--- config.mk ---
export PLATFORM = ihp-sg13g2
export DESIGN_NAME = multdiv_sequencer
export DESIGN_NICKNAME = d
export VERILOG_FILES = /design/src/rtl/multdiv_pkg.sv /design/src/rtl/multdiv_iter_step.sv /design/src/rtl/multdiv_sequencer.sv
export SDC_FILE = /design/constraint.sdc
export NUM_CORES = 1
export LEC_CHECK = 0
export ABC_CLOCK_PERIOD_IN_PS = 9040
export BUFFER_PORTS_ARGS = -buffer_cell sg13g2_buf_2
export CAP_MARGIN = 20
export CORE_ASPECT_RATIO = 2
export CORE_UTILIZATION = 55
export CTS_CLUSTER_SIZE = 7
export DETAILED_ROUTE_END_ITERATION = 16
export PLACE_DENSITY_LB_ADDON = 0.05
export SLEW_MARGIN = 10
export SYNTH_ARGS = -nofsm -noshare
export SYNTH_HDL_FRONTEND = slang
export SYNTH_SLANG_ARGS = --single-unit
--- constraint.sdc ---
create_clock -name clock -period 9.04 [get_ports clock]
set_clock_uncertainty 0.2 [all_clocks]
set_input_delay 0.452 -clock clock [delete_from_list [all_inputs] [get_ports clock]]
set_output_delay 0.452 -clock clock [all_outputs]
set_load 0.01 [all_outputs]
--- src/rtl/multdiv_pkg.sv ---
// multdiv_pkg: shared types and constants for the iterative MULT/DIV sequencer.
// Optional high-word output is controlled by MULTDIV_HI_LO_EN (see multdiv_sequencer).
package multdiv_pkg;

    // Sequencer states
    typedef enum logic [1:0] {
        IDLE = 2'd0,
        MULT = 2'd1,
        DIV  = 2'd2,
        DONE = 2'd3
    } state_e;

    // Operation selector for one datapath iteration
    typedef enum logic {
        OP_MULT = 1'b0,
        OP_DIV  = 1'b1
    } op_e;

    // Iteration counter width (holds 0..WIDTH for WIDTH=32, saturates at all-ones)
    localparam int ITER_CNT_W = 6;

    // Signed-divide overflow operands: INT_MIN / -1
    localparam logic [31:0] INT_MIN = 32'h8000_0000;
    localparam logic [31:0] NEG_ONE = 32'hFFFF_FFFF;

endpackage

--- src/rtl/multdiv_iter_step.sv ---
// multdiv_iter_step: one combinational radix-2 iteration on unsigned magnitudes.
//   OP_MULT: shift-add. {acc, shift} is the growing 2*WIDTH product, the multiplier
//            sits in shift and is consumed LSB first; i_mag is the multiplicand.
//   OP_DIV : restoring divide. acc is the partial remainder, shift holds the
//            dividend bits (MSB first) and collects quotient bits at the LSB;
//            i_mag is the divisor.
module multdiv_iter_step
    import multdiv_pkg::*;
#(
    parameter int WIDTH = 32
) (
    input  op_e              i_op,
    input  logic [WIDTH-1:0] i_acc,
    input  logic [WIDTH-1:0] i_shift,
    input  logic [WIDTH-1:0] i_mag,
    output logic [WIDTH-1:0] o_acc,
    output logic [WIDTH-1:0] o_shift
);

    logic [WIDTH:0]   w_sum;
    logic [WIDTH:0]   w_trial;
    logic [WIDTH-1:0] w_diff;

    // Compute the next accumulator / shift register for the selected operation
    always_comb begin
        // Multiply: add multiplicand (with carry out) when the current multiplier bit is set
        w_sum   = {1'b0, i_acc} + {1'b0, i_mag};
        // Divide: bring the next dividend bit into the partial remainder
        w_trial = {i_acc, i_shift[WIDTH-1]};
        // The difference is only kept when trial >= divisor, so it always fits WIDTH bits
        w_diff  = w_trial[WIDTH-1:0] - i_mag;

        o_acc   = i_acc;
        o_shift = i_shift;

        if (i_op == OP_MULT) begin
            if (i_shift[0]) begin
                o_acc   = w_sum[WIDTH:1];
                o_shift = {w_sum[0], i_shift[WIDTH-1:1]};
            end else begin
                o_acc   = {1'b0, i_acc[WIDTH-1:1]};
                o_shift = {i_acc[0], i_shift[WIDTH-1:1]};
            end
        end else begin
            if (w_trial >= {1'b0, i_mag}) begin
                o_acc   = w_diff;
                o_shift = {i_shift[WIDTH-2:0], 1'b1};
            end else begin
                o_acc   = w_trial[WIDTH-1:0];
                o_shift = {i_shift[WIDTH-2:0], 1'b0};
            end
        end
    end

endmodule

--- src/rtl/multdiv_sequencer.sv ---
// multdiv_sequencer: multi-cycle signed MULT/DIV controller for the MIPS pipeline.
// Start pulses are taken in IDLE or DONE; WIDTH iterations run one per clock on
// operand magnitudes, then DONE presents result, exception and a one-cycle ready.
// Divide-by-zero short-circuits to DONE after one cycle.
// Build option: define MULTDIV_HI_LO_EN to add data_hi (product high word or
// signed remainder), updated together with data_result.
module multdiv_sequencer
    import multdiv_pkg::*;
#(
    parameter int WIDTH = 32
) (
    input  logic             clock,
    input  logic             reset,
    input  logic             ctrl_mult,
    input  logic             ctrl_div,
    input  logic [WIDTH-1:0] data_operandA,
    input  logic [WIDTH-1:0] data_operandB,
    output logic [WIDTH-1:0] data_result,
    output logic             data_exception,
    output logic             data_resultRDY,
`ifdef MULTDIV_HI_LO_EN
    output logic [WIDTH-1:0] data_hi,
`endif
    output logic             busy
);

    localparam logic [ITER_CNT_W-1:0] LAST_ITER = ITER_CNT_W'(WIDTH - 1);

    // Absolute value as an unsigned magnitude; INT_MIN maps to 2^(WIDTH-1)
    function automatic logic [WIDTH-1:0] magnitude(input logic [WIDTH-1:0] v);
        return v[WIDTH-1] ? (~v + 1'b1) : v;
    endfunction

    state_e                r_state;
    logic [ITER_CNT_W-1:0] r_cnt;
    logic [WIDTH-1:0]      r_acc;
    logic [WIDTH-1:0]      r_shift;
    logic [WIDTH-1:0]      r_mag;
    logic                  r_sign_a;
    logic                  r_sign_b;
    logic                  r_dbz;
    logic                  r_ovf;
    logic [WIDTH-1:0]      r_result;
    logic                  r_exc;
    logic                  r_rdy;
    logic                  r_busy;
`ifdef MULTDIV_HI_LO_EN
    logic [WIDTH-1:0]      r_hi;
    logic [WIDTH-1:0]      w_hi;
`endif

    logic                  w_accept;
    logic                  w_go_mult;
    logic                  w_go_div;
    op_e                   w_op;
    logic [WIDTH-1:0]      w_acc_nxt;
    logic [WIDTH-1:0]      w_shift_nxt;
    logic                  w_neg;
    logic [2*WIDTH-1:0]    w_prod_mag;
    logic [2*WIDTH-1:0]    w_prod;
    logic [WIDTH-1:0]      w_quo;
    logic [WIDTH-1:0]      w_res;
    logic                  w_exc;

    // Start decode: only idle or just-finished accepts; multiply wins a tie
    always_comb begin
        w_accept  = (r_state == IDLE) || (r_state == DONE);
        w_go_mult = w_accept && ctrl_mult;
        w_go_div  = w_accept && ctrl_div && !ctrl_mult;
        w_op      = (r_state == DIV) ? OP_DIV : OP_MULT;
    end

    multdiv_iter_step #(
        .WIDTH   (WIDTH)
    ) u_step (
        .i_op    (w_op),
        .i_acc   (r_acc),
        .i_shift (r_shift),
        .i_mag   (r_mag),
        .o_acc   (w_acc_nxt),
        .o_shift (w_shift_nxt)
    );

    // Sign fix-up and exception detection on the final iteration's outputs
    always_comb begin
        w_neg      = r_sign_a ^ r_sign_b;
        w_prod_mag = {w_acc_nxt, w_shift_nxt};
        w_prod     = w_neg ? (~w_prod_mag + 1'b1) : w_prod_mag;
        w_quo      = w_neg ? (~w_shift_nxt + 1'b1) : w_shift_nxt;
        w_res      = w_quo;
        // INT_MIN / -1 naturally yields INT_MIN here; only the flag needs forcing
        w_exc      = r_ovf;
        if (r_state == MULT) begin
            w_res = w_prod[WIDTH-1:0];
            // Representable only if the upper WIDTH+1 bits are a pure sign extension
            w_exc = !((&w_prod[2*WIDTH-1:WIDTH-1]) || !(|w_prod[2*WIDTH-1:WIDTH-1]));
        end
`ifdef MULTDIV_HI_LO_EN
        // Remainder carries the dividend's sign
        w_hi = r_sign_a ? (~w_acc_nxt + 1'b1) : w_acc_nxt;
        if (r_state == MULT) begin
            w_hi = w_prod[2*WIDTH-1:WIDTH];
        end
`endif
    end

    // FSM, iteration counter, datapath registers and registered outputs
    always_ff @(posedge clock or negedge reset) begin
        if (!reset) begin
            r_state  <= IDLE;
            r_cnt    <= '0;
            r_acc    <= '0;
            r_shift  <= '0;
            r_mag    <= '0;
            r_sign_a <= 1'b0;
            r_sign_b <= 1'b0;
            r_dbz    <= 1'b0;
            r_ovf    <= 1'b0;
            r_result <= '0;
            r_exc    <= 1'b0;
            r_rdy    <= 1'b0;
            r_busy   <= 1'b0;
`ifdef MULTDIV_HI_LO_EN
            r_hi     <= '0;
`endif
        end else begin
            r_rdy <= 1'b0;
            case (r_state)
                IDLE, DONE: begin
                    r_state <= IDLE;
                    r_busy  <= 1'b0;
                    if (w_go_mult || w_go_div) begin
                        r_state  <= w_go_mult ? MULT : DIV;
                        r_busy   <= 1'b1;
                        r_cnt    <= '0;
                        r_acc    <= '0;
                        r_sign_a <= data_operandA[WIDTH-1];
                        r_sign_b <= data_operandB[WIDTH-1];
                        // Multiply consumes B bit by bit; divide shifts A out
                        r_shift  <= w_go_mult ? magnitude(data_operandB) : magnitude(data_operandA);
                        r_mag    <= w_go_mult ? magnitude(data_operandA) : magnitude(data_operandB);
                        r_dbz    <= w_go_div && (data_operandB == '0);
                        r_ovf    <= w_go_div && (data_operandA == WIDTH'(INT_MIN))
                                             && (data_operandB == WIDTH'(NEG_ONE));
                    end
                end
                MULT, DIV: begin
                    if ((r_state == DIV) && r_dbz) begin
                        r_state  <= DONE;
                        r_busy   <= 1'b0;
                        r_rdy    <= 1'b1;
                        r_result <= '0;
                        r_exc    <= 1'b1;
`ifdef MULTDIV_HI_LO_EN
                        r_hi     <= '0;
`endif
                    end else begin
                        r_acc   <= w_acc_nxt;
                        r_shift <= w_shift_nxt;
                        if (r_cnt != '1) begin
                            r_cnt <= r_cnt + 1'b1;
                        end
                        if (r_cnt == LAST_ITER) begin
                            r_state  <= DONE;
                            r_busy   <= 1'b0;
                            r_rdy    <= 1'b1;
                            r_result <= w_res;
                            r_exc    <= w_exc;
`ifdef MULTDIV_HI_LO_EN
                            r_hi     <= w_hi;
`endif
                        end
                    end
                end
                default: begin
                    r_state <= IDLE;
                    r_busy  <= 1'b0;
                end
            endcase
        end
    end

    assign data_result    = r_result;
    assign data_exception = r_exc;
    assign data_resultRDY = r_rdy;
    assign busy           = r_busy;
`ifdef MULTDIV_HI_LO_EN
    assign data_hi        = r_hi;
`endif

endmodule

# [After elaboration in Yosys (flattened, before gate mapping)]
# Index checks and enable logic that the tools add are counted.
[word_totals] ff_bits=143 in_bits=68 elab_cells=102
[classes] addsub=7 order_cmp=1 n_eq_ne=11 mux=41 n_bitwise=5 reduce_logical=24
[ops] cell="$mux 32" n=17
[ops] cell="$pmux 32 s2" n=2
[ops] cell="$add 32x1->32 const B" n=3
[ops] cell="$not 32->32" n=3
[ops] cell="$add 64x1->64 const B" n=1
[ops] cell="$eq 32x32->1 const B" n=2
[ops] cell="$mux 64" n=1
[ops] cell="$not 64->64" n=1
[ops] cell="$add 32x32->33" n=1
[ops] cell="$ge 33x32->1" n=1
[ops] cell="$reduce_and 33->1" n=1
[ops] cell="$reduce_or 33->1" n=1
[ops] cell="$logic_not 32->1" n=1
[ops] cell="$sub 32x32->32" n=1
[ops] cell="$mux 6" n=3
[ops] cell="$pmux 6 s2" n=1
[ops] cell="$mux 1" n=11
[ops] cell="$mux 2" n=4
[ops] cell="$logic_and 1x1->1" n=7
[ops] cell="$add 6x1->6 const B" n=1
[ops] cell="$eq 6x5->1 const B" n=1
[ops] cell="$ne 2x2->1 const B" n=3
[ops] cell="$ne 6x6->1 const B" n=1
[ops] cell="$reduce_and 2->1" n=3
[ops] cell="12 further kinds" n=18

# [Longest topological paths before layout]
# Gate-level depths: netlist (run 1).
[logic_depth] word_depth=13 mapped_depth=27 depth_no_buf=17

# [Cells and area by module]
# A second synthesis (run 1) with hierarchy kept.
[unflattened] hier_cells=2073 area_unflattened_um2=26013.4
[by_module_without_submodules] mod="multdiv_sequencer" instances=1 cells_per_inst=1197 area_each_um2=17132.4
[by_module_without_submodules] mod="multdiv_iter_step" instances=1 cells_per_inst=876 area_each_um2=8881.0

# [Worst setup path before layout (run 1)]
# Ideal clock, no wire load.
[synth_path] path_type="register to register" start="reg r_acc[5]" end="reg r_exc, in the netlist data_exception" setup_ps=119 t_arrival_ps=3106 path_slack_ps=5615 path_stages_with_launch=26 period_less_slack_ps=3425 cell_sequence="dfrbpq_1 > buf_8 > nand2b_2 > buf_8 > nand4_1 > or4_1 > and4_1 > buf_4 > a221oi_1 > buf_4 > a221oi_1 > buf_4 > or2_1 > buf_4 > a221oi_1 > nand3_1 > buf_4 > nor4_2 > and3_1 > buf_2 > a21oi_1 > xnor2_1 > nor4_1 > and4_1 > a221oi_1 > a21o_1"
[synth_via] elab_chain_cells=13
[synth_rtl] item="from (decl)" line="multdiv_sequencer.sv:36" source="logic [WIDTH-1:0] r_acc;"
[synth_rtl] item="from (signal assigned)" line="multdiv_sequencer.sv:158" source="r_acc <= w_acc_nxt;"
[synth_rtl] item="$add 32x32->33, or another cell as far along" line="multdiv_iter_step.sv:27" source="w_sum = {1'b0, i_acc} + {1'b0, i_mag};"
[synth_rtl] item="$mux 32, or another cell as far along" line="multdiv_iter_step.sv:37" source="if (i_shift[0]) begin"
[synth_rtl] item="$mux 32" line="multdiv_iter_step.sv:36" source="if (i_op == OP_MULT) begin"
[synth_rtl] item="$not 64->64" line="multdiv_sequencer.sv:88" source="w_prod = w_neg ? (~w_prod_mag + 1'b1) : w_prod_mag;"
[synth_rtl] item="$add 64x1->64" line="multdiv_sequencer.sv:88"
[synth_rtl] item="$mux 64 (*)" line="multdiv_sequencer.sv:88"
[synth_rtl] item="$reduce_or 33->1" line="multdiv_sequencer.sv:96" source="w_exc = !((&w_prod[2*WIDTH-1:WIDTH-1]) || !(|w_prod[2*WIDTH-1:WIDTH-1]));"
[synth_rtl] item="$logic_not 1->1" line="multdiv_sequencer.sv:96"
[synth_rtl] item="$logic_or 1x1->1 (*)" line="multdiv_sequencer.sv:96"
[synth_rtl] item="$logic_not 1->1 (*)" line="multdiv_sequencer.sv:96"
[synth_rtl] item="$mux 1 (*)" line="multdiv_sequencer.sv:93" source="if (r_state == MULT) begin"
[synth_rtl] item="$mux 1 (*)" line="multdiv_sequencer.sv:163" source="if (r_cnt == LAST_ITER) begin"
[synth_rtl] item="$mux 1 (*)" line="multdiv_sequencer.sv:148" source="if ((r_state == DIV) && r_dbz) begin"
[synth_rtl] item="to (signal assigned)" line="multdiv_sequencer.sv:168" source="r_exc <= w_exc;"
[synth_rtl] item="to (decl)" line="multdiv_sequencer.sv:44" source="logic r_exc;"
# Every way passes the cells marked *; elsewhere a longest branch is shown, timed or not. The select of a mux whose other input is x is not followed.
# A chain may end at the register's enable or synchronous reset.

# [Worst setup path in the final report (run 1)]
[layout_path] start="reg r_mag[22]" end="reg r_exc, in the netlist data_exception"
[layout_via] elab_chain_cells=13
[layout_rtl] item="from (decl)" line="multdiv_sequencer.sv:38" source="logic [WIDTH-1:0] r_mag;"
[layout_rtl] item="from (signal assigned)" line="multdiv_sequencer.sv:141" source="r_mag <= w_go_mult ? magnitude(data_operandA) : magnitude(data_operandB);"
[layout_rtl] item="$add 32x32->33, or another cell as far along" line="multdiv_iter_step.sv:27"
[layout_rtl] item="$mux 32, or another cell as far along" line="multdiv_iter_step.sv:37"
[layout_rtl] item="$mux 32" line="multdiv_iter_step.sv:36"
[layout_rtl] item="$not 64->64" line="multdiv_sequencer.sv:88"
[layout_rtl] item="$add 64x1->64" line="multdiv_sequencer.sv:88"
[layout_rtl] item="$mux 64 (*)" line="multdiv_sequencer.sv:88"
[layout_rtl] item="$reduce_or 33->1" line="multdiv_sequencer.sv:96"
[layout_rtl] item="$logic_not 1->1" line="multdiv_sequencer.sv:96"
[layout_rtl] item="$logic_or 1x1->1 (*)" line="multdiv_sequencer.sv:96"
[layout_rtl] item="$logic_not 1->1 (*)" line="multdiv_sequencer.sv:96"
[layout_rtl] item="$mux 1 (*)" line="multdiv_sequencer.sv:93"
[layout_rtl] item="$mux 1 (*)" line="multdiv_sequencer.sv:163"
[layout_rtl] item="$mux 1 (*)" line="multdiv_sequencer.sv:148"
# Marks and branches as above.

==> impl_results.md, run 1 <==
* Root Buffer: buf_16
* I/O pins at 103
* Max incr delay on CP at 650 ps
* Post-CTS Setup Repair Bufs at 0
* Critical path fanouts, max at 8
* Worst vdd ir at 3.87 mV
* Clock sinks at 143
* Area contributors post-synth: dfrbpq_1, o21ai_1, nand2_1, buf_1, xnor2_1
* Hold path startpoint: r_cnt[3]$_DFFE_PN0P_
* Antenna cells at 0
* Critical Path AT at 5470 ps
* Clock latency on the worst-skew pair at 300 ps
* Fill cells at 3,359
* FP Rows at 89
* Cell taking the most area after synthesis: dfrbpq_1
* Die W at 204 um
* Worst min path class: flop to flop
* Setup crit end kind: flop
* Remaining DRCs at 0
* Layout cell share with drive strength beyond 1 at 6.29%
* Status: finished with violations
* Post-synth top area share at 22.3%
* Fin util at 58.8%
* Sequential-to-total area share from yosys stat at 22.3%
* Synthesized instance count at 2,674
* Tcrit/Tclk final at 60.8%
* Initial core utilization at 55.4%
* Power Dens Cells at 173 nW/um^2
* Worst r2r path cells at 21
* Post-CTS Hold Fix Bufs at 0
* Via count at 20,115
* Fin nets at 2,772
* Max Clock Freq at 182 MHz
* P&R area growth vs syn at 6.02%
* Max_cap viols at 0
* Leakage at 1610 nW
* Initial DRT Pass Iterations at 5
* DRT Metal2 WL at 44,400 um
* Global route overflow at 0
* CP Launch Type: flop
* Final Hold Viols at 0
* Rel. slew slack at 67.6%
* First-pass GRT wire length at 129,000 um
* All-Layer GR Usage at 15.0%
* Tmin final at 5500 ps
* Most numerous cell in the Yosys netlist: nand2_1
* Final GP Congestion at 0.533
* Drt total wl at 87,000 um
* Port Buf Inserts at 102
* Post-route setup TNS at 0 ps
* Clk slew on worst S/H paths at 20 ps
* Hold Path Sink: r_cnt[3]$_DFFE_PN0P_
* Crit path required time at 9020 ps
* Routed wl Metal3 at 30,400 um
* Failing checks: fanout limit
* DR iter-0 viols at 2,053
* CP max-delay cell: nor4_1
* Clk buf depth at 3
* Per-cell routed wire length at 32.0 um
* Avg Cell Area, Syn at 11.7 um^2
* Prevailing post-synth register cell: dfrbpq_1
* CP Class: flop to flop
* Routed Antenna Nets at 0
* Syn nets at 2,742
* RSZ-0062 raised after global routing: false
* Max-fanout violation count at 1
* Synth Warn # at 1
* CP cell instances: buf_1 > nor2b_2 > nor4_1 > nand4_1 > a221oi_1 > a221oi_1 > buf_1 > buf_1 > buf_1 > buf_1 > nor4_1 > a221oi_1 > nor4_1 > nand4_1 > o21ai_1 > xnor2_1 > nand4_1 > nor4_1 > and4_1 > a221oi_1 > a21o_1
* Die Ht at 373 um
* H-tree levels at 5
* Slew @ Worst Pin at 812 ps
* Tapcells at 0
* Worst R2R Start: r_mag[22]$_DFFE_PN0P_
* Via count of the first global-routing pass at 17,697
* Largest net degree at the start of global routing at 17
* Via density at 7.40
* Core box area at 56,700 um^2
* Post-cts resize count at 0
* Number of synthesized register bits at 143
* Final setup fails at 0
* Hold depth at 2
* TritonCTS clock tree: built
* WL Metal4 at 12,000 um
* Worst R2R Setup Slack at 3540 ps
* DIE AREA at 76,100 um^2
* CP most frequent cell: buf_1
* Unique cell type count in the Yosys netlist at 37
* Commonest cells in the netlist: nand2_1, o21ai_1, buf_1, nor2_1, a21oi_1
* Synth Cell Area at 31,400 um^2
* DP HPWL at 72,300 um
* Initial antenna violation count at 0
* TritonCTS buffer count at 49
* Worst r2r dst: data_exception$_DFFE_PN0P_
* Final max-slew violation count at 0
## cells by family (layout without fill, tap and decap cells)
group / Yosys count / count (layout) / share of synthesized area, %
compound gates: 661 / 661 / 21.2
xor+xnor: 188 / 188 / 8.69
buf+inv: 468 / 511 / 11.6
flops: 143 / 143 / 22.3
mux: 61 / 61 / 3.52
simple gates: 1153 / 1153 / 32.6
## worst max path at each step
stage,startpoint,slack (ps),depth (start not counted),end
2_1_floorplan,r_acc[5]$_DFFE_PN0P_,5610,25,data_exception$_DFFE_PN0P_
3_3_place_gp,r_mag[22]$_DFFE_PN0P_,3870,21,data_exception$_DFFE_PN0P_
3_5_place_dp,r_mag[22]$_DFFE_PN0P_,3730,21,data_exception$_DFFE_PN0P_
4_1_cts,r_mag[22]$_DFFE_PN0P_,3700,21,data_exception$_DFFE_PN0P_
5_1_grt,r_mag[22]$_DFFE_PN0P_,3220,21,data_exception$_DFFE_PN0P_
6_report,r_mag[22]$_DFFE_PN0P_,3540,21,data_exception$_DFFE_PN0P_
## final cells by class
| type | instances | area, um^2 | area share [%] |
|---|---|---|---|
| timing repair buffer | 341 | 2660 | 7.99 |
| clock buffer | 49 | 2220 | 6.67 |
| inverter | 106 | 584 | 1.75 |
| multi-input combinational | 2063 | 20700 | 62.3 |
| sequential | 143 | 7010 | 21.0 |
| clock inverter | 15 | 81.6 | 0.245 |
## registers in the layout (all words and copies together) (netlist names)
register        cells
data_result        32
r_acc              32
r_mag              32
r_shift            32
r_cnt               6
r_state             2
busy                1
data_exception      1
data_resultRDY      1
r_dbz               1
r_ovf               1
r_sign_a            1
r_sign_b            1
## worst max-delay path, delay by kind of cell (launching register included)
kind / cells / cell delay [ps]
xor+xnor: 1 / 130
buf+inv: 5 / 830
compound gates: 6 / 1230
flops: 1 / 280
simple gates: 9 / 2690
## layer usage
metal,up-vias,global-route usage [%],part of all wire (%)
Metal4,15,2.89,14
Metal2,9420,42.7,51
Metal5,-,0,0.10
Metal1,9341,-,-
Metal3,1339,17.8,35
## cell usage in the layout (no fill, tap or decap), drive strengths merged, types with 85 or more instances in the layout
| cell type | count |
|---|---|
| buf | 390 |
| nand2 | 364 |
| o21ai | 317 |
| nor2 | 198 |
| a21oi | 151 |
| dfrbpq | 143 |
| xnor2 | 128 |
| inv | 121 |
| nor3 | 85 |
## metrics by stage
stage               total power, mW  setup WS, ps  cell area [um^2]  hold slack (ps)  cells
floorplan                      3.85          5610             31400             62.1   2674
global placement               4.55          3870             31000             72.3   2653
detailed placement             4.59          3730             31000             78.1   2653
CTS                            5.70          3700             33300             85.7   2717
global route                   6.12          3220             33300             96.4   2717
finish                         5.75          3540             33300             83.0   2717
## where the power goes
part           switching, mW  total (mW)  internal (mW)
clock network          0.295        1.09          0.789
registers              0.202        1.39           1.19
logic                   2.09        3.27           1.18
total                   2.58        5.75           3.16
Power figures use the tool's default switching activity.
==> run 2: changes to the inputs <==
Settings changed: ABC_CLOCK_PERIOD_IN_PS 9040 to 4800.
Clock period 9.04 ns to 4.8 ns, I/O delays scaled along.
==> run 2 against run 1 <==
  * The run still ends with fanout limit unresolved
  * Critical endpoint unchanged
  * Critical path type unchanged
  * Core utilization increased by 0.52 points
  * Sequential share of layout area decreased by 0.19 points
  * Fmax increased by 25%
  * Cell area increased by 0.89%
  * Clock power increased by 88%
  * Combinational power increased by 92%
  * Sequential cell count unchanged
  * Via count increased by 1.0%
  * Final cell count increased by 1.1%
==> impl_results.md, run 2 (same netlist as run 1, synthesis figures left out) <==
* Largest net degree at the start of global routing at 17
* All-Layer GR Usage at 15.6%
* Core box area at 56,700 um^2
* Hold depth at 3
* TritonCTS buffer count at 49
* Root Buffer: buf_16
* Max Clock Freq at 228 MHz
* Tcrit/Tclk final at 91.6%
* Status: finished with violations
* Max-fanout violation count at 1
* Clk buf depth at 3
* Fin util at 59.3%
* Most common cell after layout, fill and taps aside: nand2_1
* Via count at 20,325
* Clock latency on the worst-skew pair at 300 ps
* Initial core utilization at 55.4%
* CP Class: flop to flop
* DIE AREA at 76,100 um^2
* Die W at 204 um
* Worst vdd ir at 14.5 mV
* Slew @ Worst Pin at 637 ps
* Most frequent cells in the layout: nand2_1, o21ai_1, buf_1
* Crit path required time at 4790 ps
* Net Sw Power at 4.96 mW
* Via count of the first global-routing pass at 18,106
* Rel. slew slack at 74.6%
* Clock sinks at 143
* DP HPWL at 74,700 um
* Critical path fanouts, max at 8
* Die Ht at 373 um
* Final GP Congestion at 0.540
* Initial antenna violation count at 0
* Final max-slew violation count at 0
* Setup crit end kind: flop
* Post-route setup TNS at 0 ps
* Per-cell routed wire length at 32.6 um
* Max_cap viols at 0
* TritonCTS clock tree: built
* First-pass GRT wire length at 133,000 um
* Clk slew on worst S/H paths at 20 ps
* Layout cell share with drive strength beyond 1 at 6.41%
* Tmin final at 4390 ps
* Drt total wl at 89,600 um
* Net Sw Frac at 45.3%
* Port Buf Inserts at 102
* Fin nets at 2,802
* I/O pins at 103
* Remaining DRCs at 0
* Routed Antenna Nets at 0
* Initial DRT Pass Iterations at 5
* Antenna cells at 0
* Global route overflow at 0
* Final setup fails at 0
* Via density at 7.40
* P&R area growth vs syn at 6.96%
* Worst min path class: input port to flop
* DR iter-0 viols at 2,078
* Internal power at 5.99 mW
* CP Launch Type: flop
* Critical Path AT at 4380 ps
* Comb pwr share at 57.4%
* Clock share of power at 18.7%
* Leakage at 1600 nW
* Failing checks: fanout limit
* Final Hold Viols at 0
* Power Dens Cells at 326 nW/um^2
* Tapcells at 0
* Worst r2r path cells at 21
* RSZ-0062 raised after global routing: false
* H-tree levels at 5
* FP Rows at 89
* Sequential power share at 24.0%
==> run 2: cell count changes in the layout (fill, tap and decap cells not counted), sizes merged <==
| cell | change |
|---|---|
| buf | +25 |
| dlygate4sd3 | +5 |
==> run 2: power groups by stage <==
stage / Clock (mW) / Combinational [mW] / Sequential (mW)
after floorplan: 0 / 4.90 / 2.35
after global placement: 0 / 6.05 / 2.62
after detailed placement: 0 / 6.11 / 2.63
after CTS: 2.05 / 6.17 / 2.62
after global routing: 2.11 / 6.85 / 2.68
final: 2.05 / 6.28 / 2.62
==> run 2: stage by stage <==
step                      worst slack [ps]  area (um^2)  hold slack, ps  total power [mW]  std cells
after floorplan                       1370        31400            62.1              7.25       2674
after global placement                 373        31200            72.4              8.67       2673
after detailed placement               226        31200            76.6              8.74       2673
after CTS                              200        33500            9.23              10.8       2742
after global routing                  80.6        33600            11.1              11.6       2747
final                                  405        33600            40.0              11.0       2747
==> run 2: repair_timing <==
action	4_1_cts	5_1_grt
gates resized for setup	0	1
endpoints found under the setup margin	0	1
setup buffers	0	5
endpoints found under the hold margin	5	0
hold buffers	5	0
==> run 2: metal layers <==
metal | wire (um) | global-route usage (%)
Metal4 | 13800 | 3.00
Metal3 | 30900 | 18.2
Metal2 | 44900 | 44.5
Metal5 | 25 | 0
==> run 2: worst max-delay path, cell delays in order (launching register included) <==
cell and delay (ps):
dfrbpq_1 210, buf_1 180, nor2b_1 80, a221oi_1 170, o21ai_1 150, a221oi_1 300
o21ai_1 250, a221oi_1 270, buf_8 170, buf_1 150, buf_1 190, or4_1 140
nand3_1 100, nor4_1 220, nand4_1 400, o21ai_1 200, xnor2_1 130, nand4_1 120
nor4_1 220, and4_1 210, a221oi_1 80, a21o_1 140
==> run 2: worst paths after layout <==
kind,startpoint,to,slack [ps]
setup / recovery,r_mag[25]$_DFFE_PN0P_,data_exception$_DFFE_PN0P_,410
hold / removal,data_operandB[0],r_mag[0]$_DFFE_PN0P_,40
setup reg to reg,r_mag[25]$_DFFE_PN0P_,data_exception$_DFFE_PN0P_,410
hold reg to reg,data_result[27]$_DFFE_PN0P_,data_result[27]$_DFFE_PN0P_,80
max in group asynchronous,reset,data_result[31]$_DFFE_PN0P_,2960
min in group asynchronous,reset,data_resultRDY$_DFF_PN0_,310
==> run 2: area by class of cell <==
cell class	instances	area [um^2]
fill	3302	23100
clock buffer	49	2220
multi-input combinational	2063	20800
inverter	106	584
sequential	143	7010
clock inverter	15	81.6
timing repair buffer	371	2940
==> run 3: changes to the inputs <==
Settings changed: PLACE_DENSITY set to 0.76, PLACE_DENSITY_LB_ADDON 0.05 to unset.
==> run 3 against run 2 <==
  * The flow still finishes with violations (fanout limit)
  * Clock power hardly changed
  * Sequential cell count unchanged
  * Cell area barely moved
  * Combinational power about the same
  * Core utilization about the same
  * Highest routed layer unchanged
  * Critical endpoint unchanged
  * Final cell count about the same
  * Fmax fell by 1.1%
  * Non-clock buffer count fell by 1
  * First-iteration DRC count is 12% higher
  * Sequential power grew 2%
==> impl_results.md, run 3 (same netlist as run 1, synthesis figures left out) <==
* P&R area growth vs syn at 7.01%
* Tmin final at 4440 ps
* DIE AREA at 76,100 um^2
* Routed Antenna Nets at 0
* Die Ht at 373 um
* Clock sinks at 143
* Net Sw Power at 5.00 mW
* Critical path depth at 21
* Worst r2r dst: data_exception$_DFFE_PN0P_
* FP Rows at 89
* Hold path startpoint: data_operandA[21]
* Final GP Congestion at 0.573
* Largest net degree at the start of global routing at 17
* Most common cell after layout, fill and taps aside: nand2_1
* Via count at 20,792
* Most frequent cells in the layout: nand2_1, o21ai_1, buf_1
* Worst r2r path cells at 21
* Clk slew on worst S/H paths at 20 ps
* Setup crit end kind: flop
* Max_cap viols at 0
* CP Class: flop to flop
* Design Area, Final at 33,600 um^2
* CP most frequent cell: buf_1
* Leakage at 1630 nW
* Crit path required time at 4780 ps
* RSZ-0062 raised after global routing: false
* Worst min path class: input port to flop
* Max Clock Freq at 225 MHz
* Metal4 Use GR at 6.74%
* Crit path buffers/inverters at 6
* Fin util at 59.3%
* Antenna cells at 0
* Final max-slew violation count at 0
* Status: finished with violations
* Clk buf depth at 3
* Via density at 7.57
* Worst Setup EP: data_exception$_DFFE_PN0P_
* Worst R2R Setup Slack at 360 ps
* Per-cell routed wire length at 32.4 um
* Worst R2R Start: r_mag[21]$_DFFE_PN0P_
* Clock latency on the worst-skew pair at 300 ps
* Root Buffer: buf_16
* Metal3 Use GR at 16.6%
* TritonCTS buffer count at 49
* Final setup fails at 0
* Net Sw Frac at 45.5%
* TritonCTS clock tree: built
* Comb pwr share at 57.2%
* Rel. slew slack at 75.3%
* Slew @ Worst Pin at 620 ps
* Max incr delay on CP at 360 ps
* First-pass GRT wire length at 133,000 um
* Dpl cell area at 31,100 um^2
* Failing checks: fanout limit
* FF+latch area at 7010 um^2
* Worst setup margin at 357 ps
* Pre-CTS worst setup slack at -95.1 ps
* Die W at 204 um
* Drt total wl at 88,900 um
* Layout cell share with drive strength beyond 1 at 6.48%
* Tapcells at 0
* I/O pins at 103
* Multi-input gate area at 20,800 um^2
* GR Util Metal2 at 42.0%
* Via count of the first global-routing pass at 18,471
* Critical Path AT at 4420 ps
* Power Dens Cells at 327 nW/um^2
* Fill cells at 3,161
* Initial antenna violation count at 0
* Initial core utilization at 55.4%
* Clock share of power at 18.6%
* H-tree levels at 5
* CP Launch Type: flop
* Tcrit/Tclk final at 92.6%
* All-Layer GR Usage at 15.4%
* Global route overflow at 0
* Final Non-Filler Cells at 2,746
* Core box area at 56,700 um^2
* Sequential power share at 24.2%
* Cells after DPL at 2,666
* Most Used Layer, Global Route: Metal2
* Max-fanout violation count at 1
* Port Buf Inserts at 102
* DR iter-0 viols at 2,329
* Fin nets at 2,801
* WHS at 53.1 ps
* DP HPWL at 73,000 um
* Critical path fanouts, max at 8
* Remaining DRCs at 0
* Final Hold Viols at 0
* Post-route setup TNS at 0 ps
* Power Total at 11.0 mW
* Worst vdd ir at 5.98 mV
* CP Launch Point: r_mag[21]$_DFFE_PN0P_
* CP max-delay cell: nor4_2
* CP cell instances: buf_1 > nor2b_2 > nor4_2 > nand4_1 > buf_4 > a221oi_1 > a221oi_1 > buf_1 > buf_1 > buf_1 > buf_1 > a221oi_1 > a21oi_1 > nor4_2 > and3_1 > a21oi_1 > xnor2_1 > nand3_1 > nor4_1 > nand4_1 > a21o_1
* Internal power at 5.99 mW
* Critical path's top delay family: simple AND/OR/NAND/NOR gates
* Initial DRT Pass Iterations at 5
==> run 3: worst min path at each step <==
stage                                       endpoint  slack (ps)  depth (start not counted)
final                          r_mag[21]$_DFFE_PN0P_          50                          3
after global routing               r_ovf$_DFFE_PN0P_          20                          5
after CTS                      r_mag[28]$_DFFE_PN0P_           6                          4
after detailed placement  data_result[5]$_DFFE_PN0P_          80                          2
after global placement    data_result[6]$_DFFE_PN0P_          70                          2
after floorplan                 r_cnt[3]$_DFFE_PN0P_          60                          2
==> run 3: final cells by class <==
| class | instances | area share [%] |
|---|---|---|
| Inverter | 106 | 1.74 |
| Clock inverter | 15 | 0.243 |
| Sequential cell | 143 | 20.8 |
| Timing Repair Buffer | 370 | 8.81 |
| Multi-Input combinational cell | 2063 | 61.8 |
| Clock buffer | 49 | 6.61 |
==> run 3: timing repair <==
item | in CTS | in global routing
hold buffers | 6 | 1
setup buffers | 0 | 9
pin swaps | 0 | 3
endpoints found under the setup margin | 1 | 1
hold endpoints to repair | 7 | 1
gates resized for setup | 1 | 0
==> run 3: worst reg2reg max path: stages, from the launching register on <==
cell      delay, ps
dfrbpq_1        230
buf_1           210
nor2b_2         100
nor4_2          360
nand4_1         190
buf_4           140
a221oi_1        250
a221oi_1        180
buf_1           170
buf_1           170
buf_1           170
buf_1           120
a221oi_1        240
a21oi_1         150
nor4_2          320
and3_1          270
a21oi_1         100
xnor2_1         130
nand3_1         130
nor4_1          190
nand4_1         180
a21o_1          130
==> run 3: metal layers <==
metal | routed length, um | part of all wire [%] | vias to the layer above
Metal5 | 187 | 0.21 | -
Metal4 | 19800 | 22 | 52
Metal3 | 28100 | 32 | 1906
Metal2 | 40900 | 46 | 9459
Metal1 | - | - | 9375
==> run 3: power groups by stage <==
stage | registers (mW) | logic (mW) | clock network [mW]
after floorplan | 2.35 | 4.90 | 0
after detailed placement | 2.65 | 6.04 | 0
after global routing | 2.70 | 6.81 | 2.10
final | 2.66 | 6.29 | 2.05
after CTS | 2.64 | 6.13 | 2.04
after global placement | 2.63 | 5.93 | 0
